--- src/rtl/pitch_pkg.sv ---
// Shared types and default widths for the pitch-detection frame pipeline.
package pitch_pkg;

  localparam int ADDR_WIDTH_DEF = 11;
  localparam int DATA_WIDTH_DEF = 24;

  typedef enum logic [2:0] {
    ST_IDLE,
    ST_START,
    ST_CAPTURE,
    ST_REPORT,
    ST_HOLD
  } state_t;

  // |re|+|im| of a default-width bin; one extra bit so the sum never overflows.
  typedef logic [DATA_WIDTH_DEF:0] mag_t;

endpackage

--- src/rtl/frame_sequencer_if.sv ---
// FFT bin stream plus the peak-report/phase handshake between the sequencer and its neighbours.
interface frame_sequencer_if
  import pitch_pkg::*;
#(
  parameter int ADDR_WIDTH = ADDR_WIDTH_DEF,
  parameter int DATA_WIDTH = DATA_WIDTH_DEF
) ();

  logic [2*DATA_WIDTH-1:0] fft_tdata;
  logic                    fft_tvalid;
  logic                    fft_tlast;
  logic [15:0]             fft_tuser;
  logic                    fft_tready;
  logic [ADDR_WIDTH-1:0]   k_max;
  logic                    k_max_valid;
  logic                    phases_valid;
  logic                    frame_start;
  logic                    error;

  modport master (
    output fft_tdata, fft_tvalid, fft_tlast, fft_tuser, phases_valid,
    input  fft_tready, k_max, k_max_valid, frame_start, error
  );

  modport slave (
    input  fft_tdata, fft_tvalid, fft_tlast, fft_tuser, phases_valid,
    output fft_tready, k_max, k_max_valid, frame_start, error
  );

endinterface

--- src/rtl/peak_search.sv ---
// Running-maximum tracker over |re|+|im| of the bins it is enabled for.
module peak_search
  import pitch_pkg::*;
#(
  parameter int ADDR_WIDTH = ADDR_WIDTH_DEF,
  parameter int DATA_WIDTH = DATA_WIDTH_DEF
) (
  input  logic                    clock,
  input  logic                    reset,
  input  logic                    i_clear,
  input  logic                    i_enable,
  input  logic [2*DATA_WIDTH-1:0] i_data,
  input  logic [ADDR_WIDTH-1:0]   i_index,
  output logic [ADDR_WIDTH-1:0]   o_nextIdx
);

  logic [DATA_WIDTH-1:0] w_reBits;
  logic [DATA_WIDTH-1:0] w_imBits;
  logic [DATA_WIDTH-1:0] w_absRe;
  logic [DATA_WIDTH-1:0] w_absIm;
  logic [DATA_WIDTH:0]   w_mag;
  logic [DATA_WIDTH:0]   w_nextMag;
  logic [ADDR_WIDTH-1:0] w_nextIdx;
  logic [DATA_WIDTH:0]   r_peakMag;
  logic [ADDR_WIDTH-1:0] r_peakIdx;

  assign w_reBits = i_data[DATA_WIDTH-1:0];
  assign w_imBits = i_data[2*DATA_WIDTH-1:DATA_WIDTH];

  // Unsigned negate: the most-negative value maps to 2^(DATA_WIDTH-1) exactly.
  assign w_absRe = w_reBits[DATA_WIDTH-1] ? (~w_reBits + 1'b1) : w_reBits;
  assign w_absIm = w_imBits[DATA_WIDTH-1] ? (~w_imBits + 1'b1) : w_imBits;
  assign w_mag   = {1'b0, w_absRe} + {1'b0, w_absIm};

  always_comb begin
    w_nextMag = r_peakMag;
    w_nextIdx = r_peakIdx;
    if (i_enable && (w_mag > r_peakMag)) begin
      w_nextMag = w_mag;
      w_nextIdx = i_index;
    end
  end

  always_ff @(posedge clock or posedge reset) begin
    if (reset) begin
      r_peakMag <= '0;
      r_peakIdx <= '0;
    end else if (i_clear) begin
      r_peakMag <= '0;
      r_peakIdx <= '0;
    end else begin
      r_peakMag <= w_nextMag;
      r_peakIdx <= w_nextIdx;
    end
  end

  assign o_nextIdx = w_nextIdx;

endmodule

--- src/rtl/frame_sequencer.sv ---
// Requests FFT frames on a fixed hop, finds the peak bin of each frame and
// holds it for the phase detector until it reports done or times out.
module frame_sequencer
  import pitch_pkg::*;
#(
  parameter int ADDR_WIDTH = ADDR_WIDTH_DEF,
  parameter int DATA_WIDTH = DATA_WIDTH_DEF,
  parameter int HOP_CYCLES = 15000,
  parameter int TIMEOUT    = 4096
) (
  input logic              clock,
  input logic              reset,
  frame_sequencer_if.slave bus
);

  localparam int HW = $clog2(HOP_CYCLES + 1) + 1;
  localparam int TW = $clog2(TIMEOUT + 1) + 1;
  localparam int CW = ADDR_WIDTH + 1;
  localparam logic [HW-1:0] HOP_LAST = HW'(HOP_CYCLES - 1);
  localparam logic [TW-1:0] TO_LAST  = TW'(TIMEOUT - 1);
  localparam logic [CW-1:0] BINS_N   = CW'(2 ** ADDR_WIDTH);
  localparam logic [15:0]   HALF_N   = 16'(2 ** (ADDR_WIDTH - 1));

  state_t                r_state;
  state_t                w_next;
  logic [HW-1:0]         r_hop;
  logic [TW-1:0]         r_timeout;
  logic [CW-1:0]         r_binCount;
  logic [CW-1:0]         w_binsInc;
  logic [ADDR_WIDTH-1:0] r_kMax;
  logic                  r_error;
  logic                  w_accept;
  logic                  w_lastAccept;
  logic                  w_inRange;
  logic                  w_hopDone;
  logic                  w_timedOut;
  logic                  w_clearPeak;
  logic [ADDR_WIDTH-1:0] w_nextIdx;

  assign w_accept     = (r_state == ST_CAPTURE) && bus.fft_tvalid;
  assign w_lastAccept = w_accept && bus.fft_tlast;
  assign w_inRange    = (bus.fft_tuser != 16'd0) && (bus.fft_tuser < HALF_N);
  assign w_binsInc    = (r_binCount == '1) ? r_binCount : r_binCount + 1'b1;
  assign w_hopDone    = (r_hop >= HOP_LAST);
  assign w_timedOut   = (r_timeout >= TO_LAST);
  assign w_clearPeak  = (r_state == ST_START);

  peak_search #(
    .ADDR_WIDTH(ADDR_WIDTH),
    .DATA_WIDTH(DATA_WIDTH)
  ) u_peakSearch (
    .clock    (clock),
    .reset    (reset),
    .i_clear  (w_clearPeak),
    .i_enable (w_accept && w_inRange),
    .i_data   (bus.fft_tdata),
    .i_index  (bus.fft_tuser[ADDR_WIDTH-1:0]),
    .o_nextIdx(w_nextIdx)
  );

  always_ff @(posedge clock or posedge reset) begin
    if (reset) r_state <= ST_IDLE;
    else       r_state <= w_next;
  end

  always_comb begin
    w_next = r_state;
    case (r_state)
      ST_IDLE:    w_next = ST_START;
      ST_START:   w_next = ST_CAPTURE;
      ST_CAPTURE: if (w_lastAccept) w_next = ST_REPORT;
      ST_REPORT:  if (bus.phases_valid || w_timedOut) w_next = ST_HOLD;
      ST_HOLD:    if (w_hopDone) w_next = ST_START;
      default:    w_next = ST_IDLE;
    endcase
  end

  always_comb begin
    bus.fft_tready  = (r_state == ST_CAPTURE);
    bus.frame_start = (r_state == ST_START);
    bus.k_max_valid = (r_state == ST_REPORT);
  end

  // r_hop counts cycles elapsed since the START cycle, so the START cycle itself
  // is 0 and the next START lands exactly HOP_CYCLES later when already due.
  always_ff @(posedge clock or posedge reset) begin
    if (reset) begin
      r_hop      <= '0;
      r_timeout  <= '0;
      r_binCount <= '0;
      r_kMax     <= '0;
      r_error    <= 1'b0;
    end else begin
      if (r_state == ST_START) r_hop <= HW'(1);
      else if (!w_hopDone)     r_hop <= r_hop + 1'b1;

      if (r_state != ST_REPORT) r_timeout <= '0;
      else if (!w_timedOut)     r_timeout <= r_timeout + 1'b1;

      if (r_state == ST_START) r_binCount <= '0;
      else if (w_accept)       r_binCount <= w_binsInc;

      if (w_lastAccept) begin
        r_kMax <= w_nextIdx;
        if (w_binsInc != BINS_N) r_error <= 1'b1;
      end

      if ((r_state == ST_REPORT) && !bus.phases_valid && w_timedOut) r_error <= 1'b1;
    end
  end

  assign bus.k_max = r_kMax;
  assign bus.error = r_error;

endmodule

--- src/flat_wrapper.sv ---
// flat-port wrapper written by rule: the top's interface ports become plain ports
module frame_sequencer_flat import pitch_pkg::*;
#(
  parameter int ADDR_WIDTH = ADDR_WIDTH_DEF,
  parameter int DATA_WIDTH = DATA_WIDTH_DEF,
  parameter int HOP_CYCLES = 15000,
  parameter int TIMEOUT    = 4096
)
  (clock, reset, bus_fft_tdata, bus_fft_tvalid, bus_fft_tlast, bus_fft_tuser, bus_phases_valid, bus_fft_tready, bus_k_max, bus_k_max_valid, bus_frame_start, bus_error);
  frame_sequencer_if #(.ADDR_WIDTH(ADDR_WIDTH), .DATA_WIDTH(DATA_WIDTH)) bus_i ();
  input logic clock;
  input logic reset;
  input wire logic [$bits(bus_i.fft_tdata)-1:0] bus_fft_tdata;
  input wire logic [$bits(bus_i.fft_tvalid)-1:0] bus_fft_tvalid;
  input wire logic [$bits(bus_i.fft_tlast)-1:0] bus_fft_tlast;
  input wire logic [$bits(bus_i.fft_tuser)-1:0] bus_fft_tuser;
  input wire logic [$bits(bus_i.phases_valid)-1:0] bus_phases_valid;
  output wire logic [$bits(bus_i.fft_tready)-1:0] bus_fft_tready;
  output wire logic [$bits(bus_i.k_max)-1:0] bus_k_max;
  output wire logic [$bits(bus_i.k_max_valid)-1:0] bus_k_max_valid;
  output wire logic [$bits(bus_i.frame_start)-1:0] bus_frame_start;
  output wire logic [$bits(bus_i.error)-1:0] bus_error;
  assign bus_i.fft_tdata = bus_fft_tdata;
  assign bus_i.fft_tvalid = bus_fft_tvalid;
  assign bus_i.fft_tlast = bus_fft_tlast;
  assign bus_i.fft_tuser = bus_fft_tuser;
  assign bus_i.phases_valid = bus_phases_valid;
  assign bus_fft_tready = bus_i.fft_tready;
  assign bus_k_max = bus_i.k_max;
  assign bus_k_max_valid = bus_i.k_max_valid;
  assign bus_frame_start = bus_i.frame_start;
  assign bus_error = bus_i.error;
  frame_sequencer #(.ADDR_WIDTH(ADDR_WIDTH), .DATA_WIDTH(DATA_WIDTH), .HOP_CYCLES(HOP_CYCLES), .TIMEOUT(TIMEOUT)) u_core (.clock(clock), .reset(reset), .bus(bus_i));
endmodule
--- config.mk ---
export PLATFORM = asap7
export DESIGN_NAME = frame_sequencer_flat
export DESIGN_NICKNAME = d
export VERILOG_FILES = /design/src/rtl/pitch_pkg.sv /design/src/rtl/frame_sequencer_if.sv /design/src/rtl/peak_search.sv /design/src/rtl/frame_sequencer.sv /design/src/flat_wrapper.sv
export SDC_FILE = /design/constraint.sdc
export NUM_CORES = 1
export LEC_CHECK = 0
export BUFFER_PORTS_ARGS = -buffer_cell BUFx2_ASAP7_75t_R
export CAP_MARGIN = 20
export CORE_MARGIN = 1
export CORE_UTILIZATION = 50
export CORNER = BC
export DETAILED_ROUTE_END_ITERATION = 16
export PLACE_DENSITY = 0.74
export SETUP_SLACK_MARGIN = 20.0
export SYNTH_ARGS = -nofsm -noshare
export SYNTH_HDL_FRONTEND = slang
export SYNTH_SLANG_ARGS = --single-unit
--- constraint.sdc ---
# times in ps, capacitances in fF
create_clock -name clock -period 1530 [get_ports clock]
set_clock_uncertainty 20 [all_clocks]
set_input_delay 153 -clock clock [delete_from_list [all_inputs] [get_ports clock]]
set_output_delay 153 -clock clock [all_outputs]
set_load 3 [all_outputs]
==> results.py, run 1 <==
metrics = {
    "worst_setup_path": {
        "endpoint_kind": "flip-flop",
        "ff2ff_setup_slack_ps": 1087,
        "cp-start-kind": "input pin",
        "path_max_fanout": 50,
        "crit_type": "input pin to flip-flop",
        "rr_worst_depth": 13,
        "reg2reg_from": "u_core.u_peakSearch.r_peakMag[5]$_DFFE_PP0P_",
        "required_ps": 1546,
        "reg2reg_to": "u_core.u_peakSearch.r_peakMag[5]$_DFFE_PP0P_",
        "arrival_ps": 750,
    },
    "detailed_routing": {
        "wire_per_inst_um": 1.87,
        "wl_m2_um": 903,
        "wl_m3_mm": 1.12,
        "m4_length_um": 192,
        "drt-total-wl_mm": 2.25,
        "vias_per_cell": 7.56,
        "post-route-drc-count": 0,
        "route.vias.total": 9071,
        "postRouteAntennaNets": 0,
        "first_pass_iters": 3,
        "drt-initial-drc-count": 181,
    },
    "sta": {
        "period_minus_slack_ps": 734,
        "rsz0062_at_grt": "no",
        "drv_slew": 0,
        "hold_viol": 0,
        "tns_ps": 0,
        "hold_ws_ps": 20.0,
        "fin_crit_sh": 0.480,
        "finalSetupViolations": 0,
        "fmax_ghz": 1.36,
        "slew_headroom": 0.490,
        "tightest_slew_ps": 163,
    },
    "worst_hold_path": {
        "hold-path-endpoint": "u_core.r_hop[13]$_DFFE_PP0P_",
        "hp-start": "u_core.r_hop[13]$_DFFE_PP0P_",
        "min_path_cells": 1,
        "hold_path.class": "flip-flop to flip-flop",
    },
    "yosys": {
        "yosysSeqAreaShare": 0.271,
        "yosys_warnings": 1,
        "syn_inst": 933,
        "synth_seq_cells": 92,
        "yosysUniqueCellTypes": 45,
        "synth_area_um2": 129,
        "synth_area_per_cell_um2": 0.138,
    },
    "clock_tree": {
        "cts_buffers": 9,
        "htreeDepth": 3,
        "postCtsSetupBuffers": 0,
        "cts-root-buf": "BUFx4",
        "clk_pin_slew_worst_paths_ps": 23,
        "postCtsResizedCells": 0,
        "clk_latency_ps": 50,
        "cts_buffer_depth": 2,
        "hold_buffers": 0,
        "cts_sinks": 92,
        "tritoncts": "done",
    },
    "layout": {
        "drive_above_1_share": 0.415,
        "syn_to_final_growth_pct": 8.96,
        "diodes": 0,
        "ff_latch_area_um2": 34.9,
        "finalNetCount": 1148,
        "fill_cells": 1335,
        "multiInputGateArea_um2": 87.4,
    },
    "floorplan": {
        "ios": 84,
        "rows": 59,
        "dieArea_um2": 325,
        "start_util": 0.505,
        "coreArea_um2": 255,
        "fp.dieW_um": 18.0,
        "die_y_um": 18.0,
    },
    "power": {
        "finalPower_mw": 0.395,
        "p_leak_nw": 78.6,
        "powerDensity_nw_per_um2": 2820,
        "irDropWorstVdd_mv": 1.64,
    },
    "job": {
        "maxCapViolCount": 0,
    },
    "grt": {
        "grt_pass1_wl_mm": 3.75,
        "grt_usage": 0.0833,
        "overflow": 0,
        "grt_max_degree": 73,
        "grt_pass1_vias": 8381,
    },
    "placement": {
        "port_buffers": 83,
        "dp_hpwl_mm": 1.79,
        "gp_congestion": 0.564,
    },
    "outcome": {
        "outcome": "finished, final reports clean",
    },
}
logic make-up (layout without fill, tap and decap cells):
kind of cell    Yosys count  count (layout)  synth area share
compound gates          252             252             0.247
xor+xnor                110             110             0.137
fa+ha+maj                26              26            0.0271
buf+inv                  95             153            0.0489
flops                    92              92             0.271
other cells               1              92          0.000340
simple gates            357             357             0.268
flip-flops by register name (all words and copies together), names as in the netlist:
name	count
u_core.bus.error	1
u_core.bus.k_max	11
u_core.r_binCount	12
u_core.r_hop	15
u_core.r_state	3
u_core.r_timeout	14
u_core.u_peakSearch.r_peakIdx	11
u_core.u_peakSearch.r_peakMag	25
metal layers:
layer  share of wire  vias up  track usage
M1                 -     3582            -
M2              0.40     5054        0.202
M3              0.50      404        0.171
M4             0.085       31       0.0198
M5             0.013        0       0.0128
M6                 0        0            0
M7                 0        -            0
worst max path at each step:
stage / endpoint / slack, ps / cells after the start / startpoint
after floorplan: u_core.bus.k_max[2]$_DFFE_PP0P_ / 899 / 19 / bus_fft_tdata[24]
after global placement: u_core.u_peakSearch.r_peakMag[0]$_DFFE_PP0P_ / 755 / 17 / bus_fft_tdata[0]
after detailed placement: u_core.u_peakSearch.r_peakMag[0]$_DFFE_PP0P_ / 750 / 17 / bus_fft_tdata[24]
after CTS: u_core.u_peakSearch.r_peakMag[0]$_DFFE_PP0P_ / 800 / 17 / bus_fft_tdata[24]
after global routing: u_core.u_peakSearch.r_peakMag[0]$_DFFE_PP0P_ / 783 / 17 / bus_fft_tdata[24]
final: u_core.u_peakSearch.r_peakMag[0]$_DFFE_PP0P_ / 796 / 17 / bus_fft_tdata[24]
worst max-delay path, stage by stage:
cell	delay [ps]
BUFx2	21
OR5x1	71
OR4x1	45
OA21x2	21
XNOR2x2	25
XNOR2x1	28
OR4x1	36
OR3x1	28
AND4x1	16
OR4x1	35
XNOR2x1	20
OR5x1	37
AO211x2	19
AO221x2	62
BUFx3	67
OAI21x1	16
OA21x2	18
area by class of cell:
cell class,instances,area share
inverters,51,0.0160
tie cells,92,0.0287
multi-input cells,745,0.624
clock buffers,9,0.00656
well taps,118,0.0246
flip-flops and latches,92,0.249
clock inverters,6,0.00406
repair buffers,87,0.0473
cell usage after synthesis, drive strengths merged:
cell type	n	area, um2
OR5	13	1.52
MAJ	25	3.28
XNOR2	72	11.6
AOI211	3	0.525
AO32	4	0.467
DFFASRHQN	92	34.9
OA31	18	3.94
XOR2	38	6.09
OA221	2	0.467
AO21	30	2.64
AND5	12	1.40
AO33	1	0.146
NAND3	15	2.41
OR2	47	4.11
OR4	45	4.59
OR3	51	4.46
NOR2	39	3.41
AND4	7	0.714
AOI221	4	0.816
OAI22	3	0.437
AO31	1	0.233
NAND2	51	4.46
TIEHI	1	0.0437
AO221	9	1.31
OA22	2	0.292
OAI21	49	5.72
BUF	44	4.05
AOI22	6	0.875
AO211	6	1.40
NOR3	9	1.44
OA211	36	4.20
FA	1	0.204
INV	51	2.23
AND3	30	2.62
OA33	1	0.146
OA21	59	6.02
AO22	3	0.394
AND2	38	3.32
AOI21	15	1.75
cells in the final DEF, fill, tap and decap left out, types with 29 or more instances in the layout:
master | netlist | final
AND2x2 | 38 | 38
OR2x2 | 47 | 47
XOR2x2 | 38 | 38
NOR2x1 | 39 | 39
TIEHIx1 | 1 | 92
AO21x1 | 29 | 29
INVx1 | 51 | 50
XNOR2x2 | 70 | 70
BUFx2 | 28 | 83
OA21x2 | 59 | 59
DFFASRHQNx1 | 92 | 92
OR3x1 | 51 | 51
OAI21x1 | 49 | 49
OA211x2 | 36 | 36
OR4x1 | 45 | 45
NAND2x1 | 51 | 51
AND3x1 | 30 | 30
where the power goes:
| part | leakage, nW | internal, mW | switching [mW] | total, mW |
|---|---|---|---|---|
| logic | 67.9 | 0.123 | 0.116 | 0.239 |
| clock network | 1.13 | 0.0171 | 0.0327 | 0.0497 |
| registers | 9.57 | 0.0890 | 0.0170 | 0.106 |
stage by stage:
step	worst slack, ps	util	std cells	instance area (um2)
2_1_floorplan	899	-	1024	133
3_3_place_gp	755	0.543	1184	138
3_5_place_dp	750	0.543	1184	138
4_1_cts	800	0.549	1199	140
5_1_grt	783	0.550	1200	140
6_report	796	0.550	1200	140
(Power assumes the default switching activity.)
==> run 2: changes to the inputs <==
Clock period 1530 ps to 694 ps, I/O delays scaled along.
==> results.py, run 2 (synthesis gave the netlist of run 1 again) <==
metrics = {
    "clock_tree": {
        "hold_buffers": 0,
        "cts_buffer_depth": 2,
        "tritoncts": "done",
        "htreeDepth": 3,
        "cts_sinks": 92,
        "postCtsSetupBuffers": 0,
        "clk_latency_ps": 49,
        "cts-root-buf": "BUFx4",
        "clk_pin_slew_worst_paths_ps": 20,
        "cts_buffers": 9,
        "postCtsResizedCells": 0,
    },
    "sta": {
        "tightest_slew_ps": 159,
        "rsz0062_at_grt": "no",
        "fmax_ghz": 1.72,
        "hold_viol": 0,
        "slew_headroom": 0.504,
        "drv_slew": 0,
        "finalSetupViolations": 0,
        "fin_crit_sh": 0.840,
        "tns_ps": 0,
        "period_minus_slack_ps": 583,
    },
    "layout": {
        "drive_above_1_share": 0.418,
        "fin_area_um2": 141,
        "largest_register_ffs": 25,
        "finalNetCount": 1154,
        "syn_to_final_growth_pct": 9.41,
        "fill_cells": 1357,
        "largest-register": "u_core.u_peakSearch.r_peakMag",
        "reg_top3": "u_core.u_peakSearch.r_peakMag: 25 flops, u_core.r_hop: 15 flops, u_core.r_timeout: 14 flops",
        "final_cell_mix": "DFFASRHQNx1 (92), TIEHIx1 (92), BUFx2 (83)",
        "diodes": 0,
    },
    "placement": {
        "dpl_cell_area_um2": 139,
        "dp_hpwl_mm": 1.81,
        "gp_congestion": 0.587,
        "port_buffers": 83,
    },
    "floorplan": {
        "die_y_um": 18.0,
        "start_util": 0.505,
        "coreArea_um2": 255,
        "fp.dieW_um": 18.0,
        "dieArea_um2": 325,
        "ios": 84,
        "rows": 59,
    },
    "detailed_routing": {
        "drt-initial-drc-count": 200,
        "route.vias.total": 9179,
        "drt-total-wl_mm": 2.27,
        "postRouteAntennaNets": 0,
        "first_pass_iters": 4,
        "post-route-drc-count": 0,
        "wire_per_inst_um": 1.88,
        "wl_m2_um": 914,
        "wl_m3_mm": 1.12,
        "m4_length_um": 192,
        "vias_per_cell": 7.61,
    },
    "power": {
        "swShare": 0.406,
        "seqPwrFrac": 0.264,
        "combPwrFrac": 0.594,
        "pwr-share-clk": 0.142,
        "p_leak_nw": 79.5,
        "irDropWorstVdd_mv": 3.68,
        "switchingPower_mw": 0.360,
        "powerDensity_nw_per_um2": 6290,
        "intPower_mw": 0.525,
    },
    "job": {
        "maxCapViolCount": 0,
    },
    "grt": {
        "grt_max_degree": 63,
        "grt_pass1_vias": 8418,
        "grt_pass1_wl_mm": 3.79,
        "grt_usage": 0.0845,
        "overflow": 0,
    },
    "worst_setup_path": {
        "crit_type": "input pin to flip-flop",
        "worst_path_max_delay_cell": "OR5x1",
        "arrival_ps": 605,
        "worst_path_largest_cell_delay_ps": 61,
        "worstPathCellList": "BUFx2 > OR5x1 > BUFx3 > OR4x1 > AO221x1 > XOR2x2 > NAND2x1 > OR2x2 > OR3x1 > AND4x1 > OR4x1 > XNOR2x1 > OR5x1 > AO211x2 > AO221x2 > BUFx3 > OR3x1 > OA211x2",
        "path_max_fanout": 23,
        "rr_worst_depth": 15,
        "endpoint_kind": "flip-flop",
        "required_ps": 717,
        "cp-start-kind": "input pin",
    },
    "outcome": {
        "outcome": "finished, final reports clean",
    },
    "worst_hold_path": {
        "hold_path.class": "input pin to asynchronous set/reset pin",
    },
}
run 2: changes by cell type in the layout (fill, tap and decap cells not counted):
| cell | delta |
|---|---|
| BUFx12 | +2 |
| BUFx16f | -1 |
| BUFx3 | +7 |
| BUFx8 | +1 |
| INVx3 | +2 |
| INVx4 | -1 |
| INVx5 | -4 |
run 2: metrics by stage:
step	cells	setup WS, ps	hold slack, ps	util	total power [mW]
2_1_floorplan	1024	147	17.9	-	0.703
3_5_place_dp	1191	63.9	19.8	0.546	0.764
5_1_grt	1206	98.9	18.2	0.553	0.917
3_3_place_gp	1191	68.8	19.2	0.546	0.761
4_1_cts	1206	116	19.1	0.553	0.888
6_report	1206	111	16.9	0.553	0.885
run 2: path summary, 6_finish.rpt:
kind                                              start                                       endpoint  slack (ps)
setup / recovery                      bus_fft_tdata[24]                u_core.bus.k_max[3]$_DFFE_PP0P_         111
hold / removal                                    reset               u_core.r_timeout[11]$_DFFE_PP0P_          17
setup reg to reg            u_core.r_hop[1]$_DFFE_PP0P_                   u_core.r_hop[12]$_DFFE_PP0P_         310
hold reg to reg            u_core.r_hop[13]$_DFFE_PP0P_                   u_core.r_hop[13]$_DFFE_PP0P_          20
max in group asynchronous                         reset  u_core.u_peakSearch.r_peakMag[10]$_DFFE_PP0P_         530
min in group clock         u_core.r_hop[13]$_DFFE_PP0P_                   u_core.r_hop[13]$_DFFE_PP0P_          20
run 2: layout make-up:
| type | count | area [um2] | share of cell area |
|---|---|---|---|
| Clock inverter | 3 | 0.219 | 0.00155 |
| Inverter | 51 | 2.25 | 0.0160 |
| Clock buffer | 12 | 1.56 | 0.0111 |
| Tie cell | 92 | 4.02 | 0.0286 |
| Tap cell | 118 | 3.44 | 0.0245 |
| Multi-Input combinational cell | 745 | 87.4 | 0.621 |
| Timing Repair Buffer | 93 | 6.93 | 0.0492 |
| Sequential cell | 92 | 34.9 | 0.248 |
run 2: power by group through the flow:
stage               Combinational (mW)  Sequential (mW)  Clock (mW)
CTS                              0.527            0.234       0.127
finish                           0.526            0.234       0.125
floorplan                        0.469            0.234           0
global placement                 0.523            0.238           0
global route                     0.549            0.237       0.132
detailed placement               0.527            0.238           0
run 2: layer usage:
metal  track usage  part of all wire  vias to the layer above
M7               0                 0                        -
M5          0.0164             0.019                        0
M1               -                 -                     3595
M4          0.0218             0.085                       40
M2           0.201              0.40                     5129
M6               0                 0                        0
M3           0.173              0.49                      415
run 2: worst max-delay path: cells and delay by family:
kind / cells / cell delay, ps
buffers and inverters: 3 / 88
AOI/OAI and AO/OA: 4 / 117
xor gates and xnor gates: 2 / 54
and+or+nand+nor: 9 / 265
==> run 3: changes to the inputs <==
Settings changed: PLACE_DENSITY 0.74 to 0.77.
Clock period 694 ps to 500 ps, I/O delays scaled along.
==> results.py, run 3 (synthesis gave the netlist of run 1 again) <==
metrics = {
    "layout": {
        "drive_above_1_share": 0.518,
        "reg_top3": "u_core.u_peakSearch.r_peakMag: 25 flops, u_core.r_hop: 15 flops, u_core.r_timeout: 14 flops",
        "fill_cells": 1295,
        "final_common_cell": "BUFx3",
        "largest-register": "u_core.u_peakSearch.r_peakMag",
        "finalNetCount": 1364,
        "largest_register_ffs": 25,
        "syn_to_final_growth_pct": 24.9,
        "final_cell_mix": "BUFx3 (189), DFFASRHQNx1 (92), TIEHIx1 (92)",
        "fin_area_um2": 161,
        "diodes": 0,
        "final_cells": 1417,
    },
    "placement": {
        "dp_hpwl_mm": 2.05,
        "port_buffers": 83,
        "gp_congestion": 0.568,
        "place_inst": 1391,
        "dpl_cell_area_um2": 158,
        "dpl_worst_slack_ps": -25.7,
    },
    "clock_tree": {
        "clk_pin_slew_worst_paths_ps": 19,
        "cts_buffers": 9,
        "htreeDepth": 3,
        "clk_latency_ps": 50,
        "cts_sinks": 92,
        "tritoncts": "done",
        "cts-root-buf": "BUFx4",
        "cts_buffer_depth": 2,
    },
    "power": {
        "seqPwrFrac": 0.242,
        "switchingPower_mw": 0.535,
        "powerDensity_nw_per_um2": 8340,
        "irDropWorstVdd_mv": 5.03,
        "p_leak_nw": 99.3,
        "pwr-share-clk": 0.121,
        "swShare": 0.399,
        "combPwrFrac": 0.637,
        "intPower_mw": 0.804,
    },
    "worst_setup_path": {
        "arrival_ps": 501,
        "endpoint_kind": "flip-flop",
        "ff2ff_setup_slack_ps": 116,
        "required_ps": 523,
        "path_max_fanout": 20,
        "cp-start-kind": "input pin",
        "crit_type": "input pin to flip-flop",
    },
    "sta": {
        "fin_crit_sh": 0.955,
        "fmax_ghz": 2.10,
        "hold_ws_ps": 3.40,
        "tns_ps": 0,
        "hold_viol": 0,
        "rsz0062_at_grt": "yes",
        "worst_slack_ps": 22.7,
        "finalSetupViolations": 0,
        "period_minus_slack_ps": 477,
        "drv_slew": 0,
        "slew_headroom": 0.222,
        "tightest_slew_ps": 249,
    },
    "floorplan": {
        "fp.dieW_um": 18.0,
        "coreArea_um2": 255,
        "dieArea_um2": 325,
        "start_util": 0.505,
        "die_y_um": 18.0,
        "ios": 84,
        "rows": 59,
    },
    "detailed_routing": {
        "post-route-drc-count": 0,
        "drt-total-wl_mm": 2.49,
        "postRouteAntennaNets": 0,
        "drt-initial-drc-count": 186,
        "route.vias.total": 10017,
        "first_pass_iters": 4,
        "vias_per_cell": 7.07,
        "wire_per_inst_um": 1.76,
    },
    "job": {
        "maxCapViolCount": 0,
    },
    "grt": {
        "overflow": 0,
        "grt_pass1_wl_mm": 4.19,
        "grt_pass1_vias": 9478,
        "grt_max_degree": 70,
        "grt_usage": 0.0933,
    },
    "worst_hold_path": {
        "hold_path.class": "input pin to flip-flop",
    },
    "outcome": {
        "outcome": "finished, final reports clean",
    },
}
## run 3: per-layer routing
metal	vias to the layer above	global-route usage	routed length [um]
M1	4014	-	-
M6	0	0	1
M3	440	0.204	1310
M7	-	0	0
M5	3	0.0126	21
M4	23	0.0204	190
M2	5537	0.215	971
## run 3: final timing paths
| check | startpoint | endpoint | cells past startpoint |
|---|---|---|---|
| max | bus_fft_tdata[26] | u_core.bus.k_max[1]$_DFFE_PP0P_ | 19 |
| min | bus_fft_tuser[5] | u_core.u_peakSearch.r_peakIdx[5]$_DFF_PP0_ | 2 |
| max reg2reg | u_core.r_hop[1]$_DFFE_PP0P_ | u_core.r_hop[12]$_DFFE_PP0P_ | 15 |
| min reg2reg | u_core.r_binCount[3]$_DFFE_PP0P_ | u_core.r_binCount[3]$_DFFE_PP0P_ | 1 |
| max in group asynchronous | reset | u_core.bus.k_max[7]$_DFFE_PP0P_ | 3 |
| min in group asynchronous | reset | u_core.u_peakSearch.r_peakMag[4]$_DFFE_PP0P_ | 2 |
## run 3: power by group through the flow
| stage | clock, mW | combinational, mW | sequential, mW |
|---|---|---|---|
| 2_1_floorplan | 0 | 0.654 | 0.325 |
| 3_3_place_gp | 0 | 0.841 | 0.330 |
| 3_5_place_dp | 0 | 0.851 | 0.331 |
| 4_1_cts | 0.164 | 0.853 | 0.325 |
| 5_1_grt | 0.171 | 0.887 | 0.328 |
| 6_report | 0.162 | 0.853 | 0.325 |
## run 3: through the flow
step,util,total power [mW]
3_5_place_dp,0.621,1.18
4_1_cts,0.628,1.34
2_1_floorplan,-,0.978
5_1_grt,0.631,1.39
3_3_place_gp,0.621,1.17
6_report,0.631,1.34
## run 3: cell type report
cell class / count / area, um2 / share of cell area
Clock buffer: 10 / 1.09 / 0.00681
Sequential cell: 92 / 34.9 / 0.217
Timing Repair Buffer: 303 / 26.6 / 0.166
Multi-Input combinational cell: 745 / 87.7 / 0.546
Tie cell: 92 / 4.02 / 0.0251
Inverter: 51 / 2.25 / 0.0140
Tap cell: 118 / 3.44 / 0.0214
Clock inverter: 6 / 0.554 / 0.00345
## run 3: what timing repair did
item                                    CTS  global route
gates resized for setup                   0             3
hold buffers                              2             6
endpoints found under the setup margin    0            15
setup buffers                             0             2
hold endpoints to repair                  2             6
## run 3: critical path, stage by stage
cell and delay, ps:
BUFx2 12, OR5x1 35, BUFx6f 17, OR4x1 33, OA21x2 20, XNOR2x2 22
XNOR2x1 20, BUFx6f 15, OR4x1 31, BUFx3 18, OR3x1 20, OA21x2 17
AO211x2 20, OR5x1 39, AO211x2 19, AO221x2 33, BUFx12f 21, OR3x1 22
OA211x2 27
